`config.mk`:
```
export PLATFORM = asap7
export DESIGN_NAME = demux_1to2_4bit_buf
export DESIGN_NICKNAME = d
export VERILOG_FILES = /design/src/rtl/demux_pkg.sv /design/src/rtl/sync_fifo_slot.sv /design/src/rtl/demux_1to2_4bit_buf.sv
export SDC_FILE = /design/constraint.sdc
export NUM_CORES = 1
export LEC_CHECK = 0
export BUFFER_PORTS_ARGS = -buffer_cell BUFx2_ASAP7_75t_R
export CAP_MARGIN = 10
export CORE_AREA = 2 2 9.5 9.7
export CORNER = WC
export DETAILED_ROUTE_END_ITERATION = 10
export DIE_AREA = 0 0 11.5 11.7
export PLACE_DENSITY = 0.79
export SKIP_LAST_GASP = 1
export SLEW_MARGIN = 20
export SYNTH_ARGS = -nofsm -noshare
export SYNTH_HDL_FRONTEND = slang
export SYNTH_HIERARCHICAL = 1
export SYNTH_MINIMUM_KEEP_SIZE = 0
export SYNTH_SLANG_ARGS = --single-unit
```
`constraint.sdc`:
```
# times in ps, capacitances in fF
create_clock -name clk -period 490 [get_ports clk]
set_clock_uncertainty 5 [all_clocks]
set_input_delay 49 -clock clk [delete_from_list [all_inputs] [get_ports clk]]
set_output_delay 49 -clock clk [all_outputs]
set_load 5 [all_outputs]
```
`src/rtl/demux_pkg.sv`:
```
// Shared defaults and types for the buffered 1-to-2 stream demultiplexer.
package demux_pkg;
  localparam int WIDTH_DEF = 4;  // data word width
  localparam int DEPTH_DEF = 2;  // entries per output FIFO (power of two, >= 2)
  localparam int CNT_W_DEF = 8;  // per-output delivery counter width

  typedef logic [WIDTH_DEF-1:0] data_t;
endpackage

```
`src/rtl/sync_fifo_slot.sv`:
```
// DEPTH-entry synchronous FIFO used as one output lane of the demultiplexer.
// Ports:
//   clk, rst_n      clock, asynchronous active-low reset (clears storage too)
//   push, push_data write request and word; ignored while full
//   pop             read request; ignored while empty
//   full, empty     registered occupancy flags
//   head_data       word at the read pointer (registered storage only)
module sync_fifo_slot
  import demux_pkg::*;
#(
  parameter int WIDTH = WIDTH_DEF,
  parameter int DEPTH = DEPTH_DEF
) (
  input  logic             clk,
  input  logic             rst_n,
  input  logic             push,
  input  logic [WIDTH-1:0] push_data,
  input  logic             pop,
  output logic             full,
  output logic             empty,
  output logic [WIDTH-1:0] head_data
);
  localparam int PTR_W = $clog2(DEPTH);
  localparam int OCC_W = PTR_W + 1;

  logic [WIDTH-1:0] mem_q [DEPTH];
  logic [WIDTH-1:0] mem_d [DEPTH];
  logic [PTR_W-1:0] wr_ptr_q, wr_ptr_d;
  logic [PTR_W-1:0] rd_ptr_q, rd_ptr_d;
  logic [OCC_W-1:0] count_q, count_d;
  logic             do_push;
  logic             do_pop;

  assign full      = (count_q == OCC_W'(DEPTH));
  assign empty     = (count_q == '0);
  assign head_data = mem_q[rd_ptr_q];

  // Guards make the FIFO safe on its own; the top never pushes when full.
  assign do_push = push && !full;
  assign do_pop  = pop && !empty;

  always_comb begin
    mem_d    = mem_q;
    wr_ptr_d = wr_ptr_q;
    rd_ptr_d = rd_ptr_q;
    count_d  = count_q;
    if (do_push) begin
      mem_d[wr_ptr_q] = push_data;
      wr_ptr_d        = wr_ptr_q + 1'b1;  // DEPTH is a power of two: natural wrap
    end
    if (do_pop) begin
      rd_ptr_d = rd_ptr_q + 1'b1;
    end
    case ({do_push, do_pop})
      2'b10:   count_d = count_q + 1'b1;
      2'b01:   count_d = count_q - 1'b1;
      default: count_d = count_q;
    endcase
  end

  // State register: storage is cleared on reset so head_data reads 0.
  always_ff @(posedge clk or negedge rst_n) begin
    if (!rst_n) begin
      mem_q    <= '{default: '0};
      wr_ptr_q <= '0;
      rd_ptr_q <= '0;
      count_q  <= '0;
    end else begin
      mem_q    <= mem_d;
      wr_ptr_q <= wr_ptr_d;
      rd_ptr_q <= rd_ptr_d;
      count_q  <= count_d;
    end
  end
endmodule

```
`src/rtl/demux_1to2_4bit_buf.sv`:
```
// Buffered 1-to-2 stream demultiplexer: each accepted word is steered by
// in_sel into one of two independent FIFOs with their own valid/ready ports.
// Ports:
//   clk, rst_n                 clock, asynchronous active-low reset
//   in_data/in_sel/in_valid    input word, route select, valid
//   in_ready                   depends only on in_sel and registered full flags
//   outN_data/valid/ready      head word, non-empty flag, consumer accept
//   cnt0, cnt1                 words delivered per output, wrapping
module demux_1to2_4bit_buf
  import demux_pkg::*;
#(
  parameter int WIDTH = WIDTH_DEF,
  parameter int DEPTH = DEPTH_DEF,
  parameter int CNT_W = CNT_W_DEF
) (
  input  logic             clk,
  input  logic             rst_n,
  input  logic [WIDTH-1:0] in_data,
  input  logic             in_sel,
  input  logic             in_valid,
  output logic             in_ready,
  output logic [WIDTH-1:0] out0_data,
  output logic             out0_valid,
  input  logic             out0_ready,
  output logic [WIDTH-1:0] out1_data,
  output logic             out1_valid,
  input  logic             out1_ready,
  output logic [CNT_W-1:0] cnt0,
  output logic [CNT_W-1:0] cnt1
);
  logic             full0, full1;
  logic             empty0, empty1;
  logic             accept;
  logic             push0, push1;
  logic             pop0, pop1;
  logic [CNT_W-1:0] cnt0_q, cnt0_d;
  logic [CNT_W-1:0] cnt1_q, cnt1_d;

  // No dependence on in_valid or outN_ready: no ready-to-ready path.
  assign in_ready = in_sel ? !full1 : !full0;
  assign accept   = in_valid && in_ready;
  assign push0    = accept && !in_sel;
  assign push1    = accept &&  in_sel;

  assign out0_valid = !empty0;
  assign out1_valid = !empty1;
  assign pop0       = out0_valid && out0_ready;
  assign pop1       = out1_valid && out1_ready;

  sync_fifo_slot #(.WIDTH(WIDTH), .DEPTH(DEPTH)) u_fifo0 (
    .clk       (clk),
    .rst_n     (rst_n),
    .push      (push0),
    .push_data (in_data),
    .pop       (pop0),
    .full      (full0),
    .empty     (empty0),
    .head_data (out0_data)
  );

  sync_fifo_slot #(.WIDTH(WIDTH), .DEPTH(DEPTH)) u_fifo1 (
    .clk       (clk),
    .rst_n     (rst_n),
    .push      (push1),
    .push_data (in_data),
    .pop       (pop1),
    .full      (full1),
    .empty     (empty1),
    .head_data (out1_data)
  );

  always_comb begin
    cnt0_d = cnt0_q;
    cnt1_d = cnt1_q;
    if (pop0) cnt0_d = cnt0_q + 1'b1;
    if (pop1) cnt1_d = cnt1_q + 1'b1;
  end

  // Delivery counters.
  always_ff @(posedge clk or negedge rst_n) begin
    if (!rst_n) begin
      cnt0_q <= '0;
      cnt1_q <= '0;
    end else begin
      cnt0_q <= cnt0_d;
      cnt1_q <= cnt1_d;
    end
  end

  assign cnt0 = cnt0_q;
  assign cnt1 = cnt1_q;
endmodule

```
==> out/qor.csv, run 1 <==
metric;value;unit
criticalPathCategory;reg -> reg;
synth.distinct_cells;26;
crit_fanout;9;
drc;0;
clk_latency;78;ps
std_cell_rows;27;
wl_m2;197;um
ys_ff_latch;40;
overflow;0;
min_period_over_period;88.2;%
via_per_inst;5.65;
clk_path_buf_depth;2;
rr_startpoint;u_fifo1/count_q[1];
cp-start-kind;flip-flop;
die_w;11.5;um
yosys_warnings;34;
crit_required;535;ps
start_util;56.3;%
grt_pass1_vias;1842;
grtUsageTotal;4.84;%
area_growth;21.6;%
cts-root-buf;BUFx2;
port_buffers;36;
synth_area_per_cell;0.145;um2
layout_common_cells;50 x BUFx2, 40 x DFFASRHQNx1, 40 x TIEHIx1;
hp-start;in_data[2];
fin_ws;57.9;ps
period_needed;432;ps
crit_top_cell;INVx1;
critPathTopFamily;flip-flops;
wirelength;503;um
power;0.455;mW
fillerInstances;311;
peakVddDrop;0.00251;V
num_io_pins;37;
tns;0;ps
end_kind;flip-flop;
cp_num_buf_inv;2;
dp_slack;70.2;ps
wl_per_cell;1.45;um
nets;303;
core;53.9;um2
finalSetupViolCount;0;
numCtsBuffers;5;
rsz0062_at_grt;no;
min_to;u_fifo0/mem_q[2];
slew_headroom;57.4;%
ff2ff_path_depth;7;
clkSinkCount;40;
cts_max_level;2;
max_freq;2310;MHz
route.m3.wl;236;um
outcome;finished clean;
cpMaxStageDelayCell;DFFASRHQNx1;
power_density;12300;nW/um2
crit_arrival;478;ps
cts_tree;done;
dr_wl_m4;46;um
worst_slew_pin_slew;136;ps
syn_inst;210;
hold_class;in -> reg;
mostFrequentLayoutCell;BUFx2;
cp_slowest_stage_delay;128;ps
gp_congestion;0.547;
rrSetupSlack;58;ps
p_leak;314;nW
die_h;11.7;um
clkTransAtPathRegs;54;ps
die-area;135;um2
vias;1962;
maxSlewViolCount;0;
grt_pass1_wl;862;um
worstReg2RegEnd;u_fifo1/mem_q[0];
fin_util;68.5;%
syn_area;30.4;um2
hold_depth;3;
cp_cell_sequence;INVx1, AND2x2, INVx1, AND3x1, OA211x2, NOR2x1, AO21x2;
ant_nets;0;
place.detailed.hpwl;398;um
synth.yosys.seq_area_share;49.9;%
n_antenna_cell;0;
maxCapViolCount;0;
layout-drive-gt1-share;37.9;%
hold_viol;0;
dr.first_iter.drc_count;48;
grt_max_degree;18;
drt-pass1-iter-count;3;
-- flip-flops by register name, summed over array words and instances, names as in the netlist, 2 cells and up --
name,count
u_fifo0/mem_q,8
u_fifo1/count_q,2
cnt1,8
u_fifo1/mem_q,8
cnt0,8
u_fifo0/count_q,2
-- Yosys cell counts, drive strengths merged --
cell type	number	area share, %
OA21	11	3.7
DFFASRHQN	40	50
AO21	22	6.7
INV	42	6.2
NOR2	17	4.9
NAND2	10	2.9
XOR2	2	1.1
OAI21	2	0.77
AO32	1	0.38
AO221	1	0.48
AND3	6	1.7
OA211	5	1.9
OR4	3	1.0
OR2	5	1.4
OR3	5	1.4
BUF	7	2.7
TIEHI	3	0.43
AND2	10	3.3
OR5	3	1.2
XNOR2	15	8.0
-- worst max-delay path by stage --
stage | start | endpoint | slack, ps | cells after the start
after floorplan | u_fifo0/count_q[1] | u_fifo0/rd_ptr_q | 78 | 6
after global placement | u_fifo1/count_q[1] | u_fifo1/mem_q[0] | 72 | 7
after detailed placement | u_fifo1/count_q[1] | u_fifo1/mem_q[1] | 70 | 7
after CTS | u_fifo1/count_q[1] | u_fifo1/mem_q[0] | 60 | 7
after global routing | u_fifo1/count_q[1] | in_ready | 42 | 5
final | u_fifo1/count_q[1] | u_fifo1/mem_q[0] | 58 | 7
-- worst min-delay path, cell delays in order --
cell and delay, ps:
BUFx2 23, BUFx2 32, AO21x1 32
-- logic make-up after synthesis --
logic type,synth area share [%]
and+or+nand+nor,17.8
buffers and inverters,8.88
AOI/OAI and AO/OA,14.0
DFF,49.9
xor gates and xnor gates,9.02
other,0.432
-- layer usage --
metal / global-route usage (%) / up-vias / part of all wire (%)
M4: 2.28 / 28 / 9.1
M1: - / 777 / -
M3: 9.23 / 86 / 47
M5: 1.83 / 0 / 4.4
M6: 0 / 0 / 0
M2: 10.4 / 1071 / 39
M7: 0 / - / 0
-- stage by stage --
step | instance area (um2) | hold slack (ps) | std cells
global placement | 35.5 | 88.6 | 331
floorplan | 32.0 | 15.8 | 247
CTS | 36.9 | 2.73 | 346
finish | 37.0 | 20.4 | 347
global route | 37.0 | 14.9 | 347
detailed placement | 35.8 | 58.1 | 333
-- power by group --
group / leakage, nW / switching, mW / internal (mW) / total [mW]
clock: 9.90 / 0.0228 / 0.0164 / 0.0392
sequential: 96.5 / 0.0401 / 0.133 / 0.173
combinational: 208 / 0.126 / 0.117 / 0.243
total: 314 / 0.188 / 0.267 / 0.455
-- area by class of cell --
cell class / instances / area, um2 / share of cell area, %
sequential: 40 / 15.2 / 41.0
tap: 54 / 1.57 / 4.26
tie: 40 / 1.75 / 4.73
multi-input combinational: 118 / 12.4 / 33.5
timing repair buffer: 46 / 3.56 / 9.63
clock buffer: 7 / 0.642 / 1.74
inverter: 42 / 1.88 / 5.09
-- timing repair --
action / 4_1_cts / 5_1_grt
setup buffers: 0 / 0
gates resized for setup: 0 / 0
hold buffers: 6 / 1
endpoints found under the hold margin: 23 / 7
(Power assumes the default switching activity.)
==> run 2: changes to the inputs <==
Settings changed: PLACE_DENSITY 0.79 to 0.78, SYNTH_HIERARCHICAL 1 to unset, SYNTH_MINIMUM_KEEP_SIZE 0 to unset.
==> out/qor.csv, run 2 <==
metric;value;unit;change
start_util;55.6;%;-0.76 points
rrSetupSlack;100;ps;+42 ps
n_antenna_cell;0;;unchanged
core;53.9;um2;unchanged
fin_util;68.3;%;-0.24 points
grt_max_degree;17;;-1
cp-start-kind;flip-flop;;
synth_area_per_cell;0.146;um2;+0.57%
vias;1930;;-1.6%
outcome;finished clean;;
placedCellCount;329;;-1.2%
crit_start;u_fifo1.count_q[0];;
cts_tree;done;;
slew_headroom;56.9;%;-0.48 points
cts-root-buf;BUFx2;;
setup.worst_path.end;in_ready;;
p_leak;306;nW;-2.6%
yosys_warnings;1;;-97%
layout_common_cells;49 x BUFx2, 40 x DFFASRHQNx1, 40 x TIEHIx1;;
fillerInstances;291;;-6.4%
numCtsBuffers;5;;unchanged
die-area;135;um2;unchanged
clkTransAtPathRegs;52;ps;-3 ps
syn_area;30.0;um2;-1.3%
worstReg2RegEnd;cnt1[7];;
place.detailed.hpwl;403;um;+1.2%
crit_arrival;364;ps;-113 ps
cp_cell_sequence;INVx1, OR3x1, OA21x2, BUFx2;;
clk_path_buf_depth;2;;unchanged
crit_fanout;7;;-2
synthTopCellsByArea;DFFASRHQNx1 51%, XNOR2x2 7.5%, INVx1 5.7%;;
wirelength;498;um;-0.99%
syn_inst;206;;-1.9%
die_h;11.7;um;unchanged
multiInputGateArea;12.5;um2;+0.47%
mostFrequentLayoutCell;BUFx2;;
cp_num_buf_inv;2;;unchanged
gp_congestion;0.548;;+0.13%
hp-start;out0_ready;;
crit_required;436;ps;-99 ps
synth_top_cell_by_area;DFFASRHQNx1;;
fin_ws;71.6;ps;+13.7 ps
maxSlewViolCount;0;;unchanged
whs;17.1;ps;-3.28 ps
ant_nets;0;;unchanged
synthMostInstantiatedCell;DFFASRHQNx1;;
maxCapViolCount;0;;unchanged
tns;0;ps;unchanged
area_growth;22.9;%;
synth_common_cells;40 x DFFASRHQNx1, 39 x INVx1, 18 x NAND2x1;;
ys.flop_type;DFFASRHQNx1;;
drc;0;;unchanged
rr_startpoint;u_fifo1.count_q[0];;
synth.distinct_cells;25;;-3.8%
synth.yosys.seq_area_share;50.6;%;+0.68 points
peakVddDrop;0.00198;V;-21%
die_w;11.5;um;unchanged
layout-drive-gt1-share;32.5;%;-5.4 points
min_period_over_period;85.4;%;-2.8 points
dr_wl_m4;37;um;-20%
max_freq;2390;MHz;+3.3%
wl_per_cell;1.45;um;+0.16%
seq_area;15.2;um2;unchanged
wl_m2;188;um;-4.6%
cts_setup_buffers;0;;unchanged
criticalPathCategory;reg -> out;;
num_io_pins;37;;unchanged
final_cells;343;;-1.2%
std_cell_rows;27;;unchanged
clkSinkCount;40;;unchanged
power_density;11100;nW/um2;-9.7%
rsz0062_at_grt;no;;
critPathTopFamily;flip-flops;;
drt-pass1-iter-count;3;;unchanged
cp_slowest_stage_delay;127;ps;about the same
nets;299;;-1.3%
via_per_inst;5.63;;-0.48%
end_kind;primary output;;
grtUsageTotal;4.59;%;-0.25 points
period_needed;418;ps;-13.7 ps
cpMaxStageDelayCell;DFFASRHQNx1;;
ys_ff_latch;40;;unchanged
dr.first_iter.drc_count;43;;-10%
dp_slack;107;ps;+36.4 ps
hold_class;in -> reg;;
worst_slew_pin_slew;138;ps;+1.53 ps
port_buffers;36;;unchanged
hold_viol;0;;unchanged
finalSetupViolCount;0;;unchanged
worst-path-stages;4;;-3
clk_latency;79;ps;about the same
overflow;0;;unchanged
netlist.area_leader.share;50.6;%;+0.68 points
route.m3.wl;251;um;+6.4%
grt_pass1_wl;829;um;-3.8%
top_layer;M5;;
cts_max_level;2;;unchanged
ff2ff_path_depth;4;;-3
grt_pass1_vias;1812;;-1.6%
async_reset_ff_share;100;%;unchanged
run 2: cell types whose count changed after synthesis, sizes merged, moves of 3 or more:
cell   before  now
AND2       10    7
AND3        6   14
AO21       22   17
INV        42   39
NAND2      10   18
NOR2       17    6
OR2         5    2
OR3         5    8
run 2: stage by stage:
stage | cell area (um2) | power (mW)
floorplan | 31.7 | 0.328
global placement | 35.3 | 0.371
detailed placement | 35.7 | 0.375
CTS | 36.8 | 0.413
global route | 36.8 | 0.426
finish | 36.8 | 0.410
run 2: how the worst min path moves through the flow:
stage                               endpoint  cells after the start
after global placement      u_fifo1.mem_q[6]                      2
final                     u_fifo0.count_q[1]                      3
after floorplan                      cnt0[0]                      0
after global routing      u_fifo1.count_q[0]                      3
after CTS                            cnt1[4]                      3
after detailed placement             cnt1[1]                      1
run 2: per-layer routing:
metal / global-route usage, % / vias up
M6: 0 / 0
M5: 1.62 / 0
M3: 9.45 / 84
M4: 1.75 / 27
M7: 0 / -
M2: 9.56 / 1047
M1: - / 772
run 2: kinds of logic (layout without fill, tap and decap cells):
family | Yosys count | after routing | synth area share (%)
XOR/XNOR | 18 | 18 | 9.78
AO/OA/AOI/OAI | 39 | 39 | 13.4
buffers and inverters | 47 | 91 | 7.73
AND/OR/NAND/NOR | 61 | 61 | 18.4
other | 1 | 40 | 0.146
flip-flops | 40 | 40 | 50.6
run 2: power by group:
group,switching (mW),internal (mW)
logic,0.110,0.0946
clock network,0.0228,0.0164
registers,0.0365,0.129
total,0.169,0.240
run 2: worst reg2reg max path, stage delays in order, from the launching register on:
cell	delay (ps)
DFFASRHQNx1	133
AND2x2	56
OR4x2	81
OR4x1	69
XNOR2x1	20
run 2: timing repair:
| item | CTS | global route |
|---|---|---|
| endpoints found under the hold margin | 16 | 7 |
| resized for setup | 0 | 0 |
| hold buffers | 6 | 1 |
run 2: final cells by class:
type                       count  area share (%)
sequential                    40            41.2
multi-input combinational    118            33.8
timing repair buffer          45            9.62
tie                           40            4.75
inverter                      39            4.63
tap                           54            4.28
clock buffer                   7            1.74
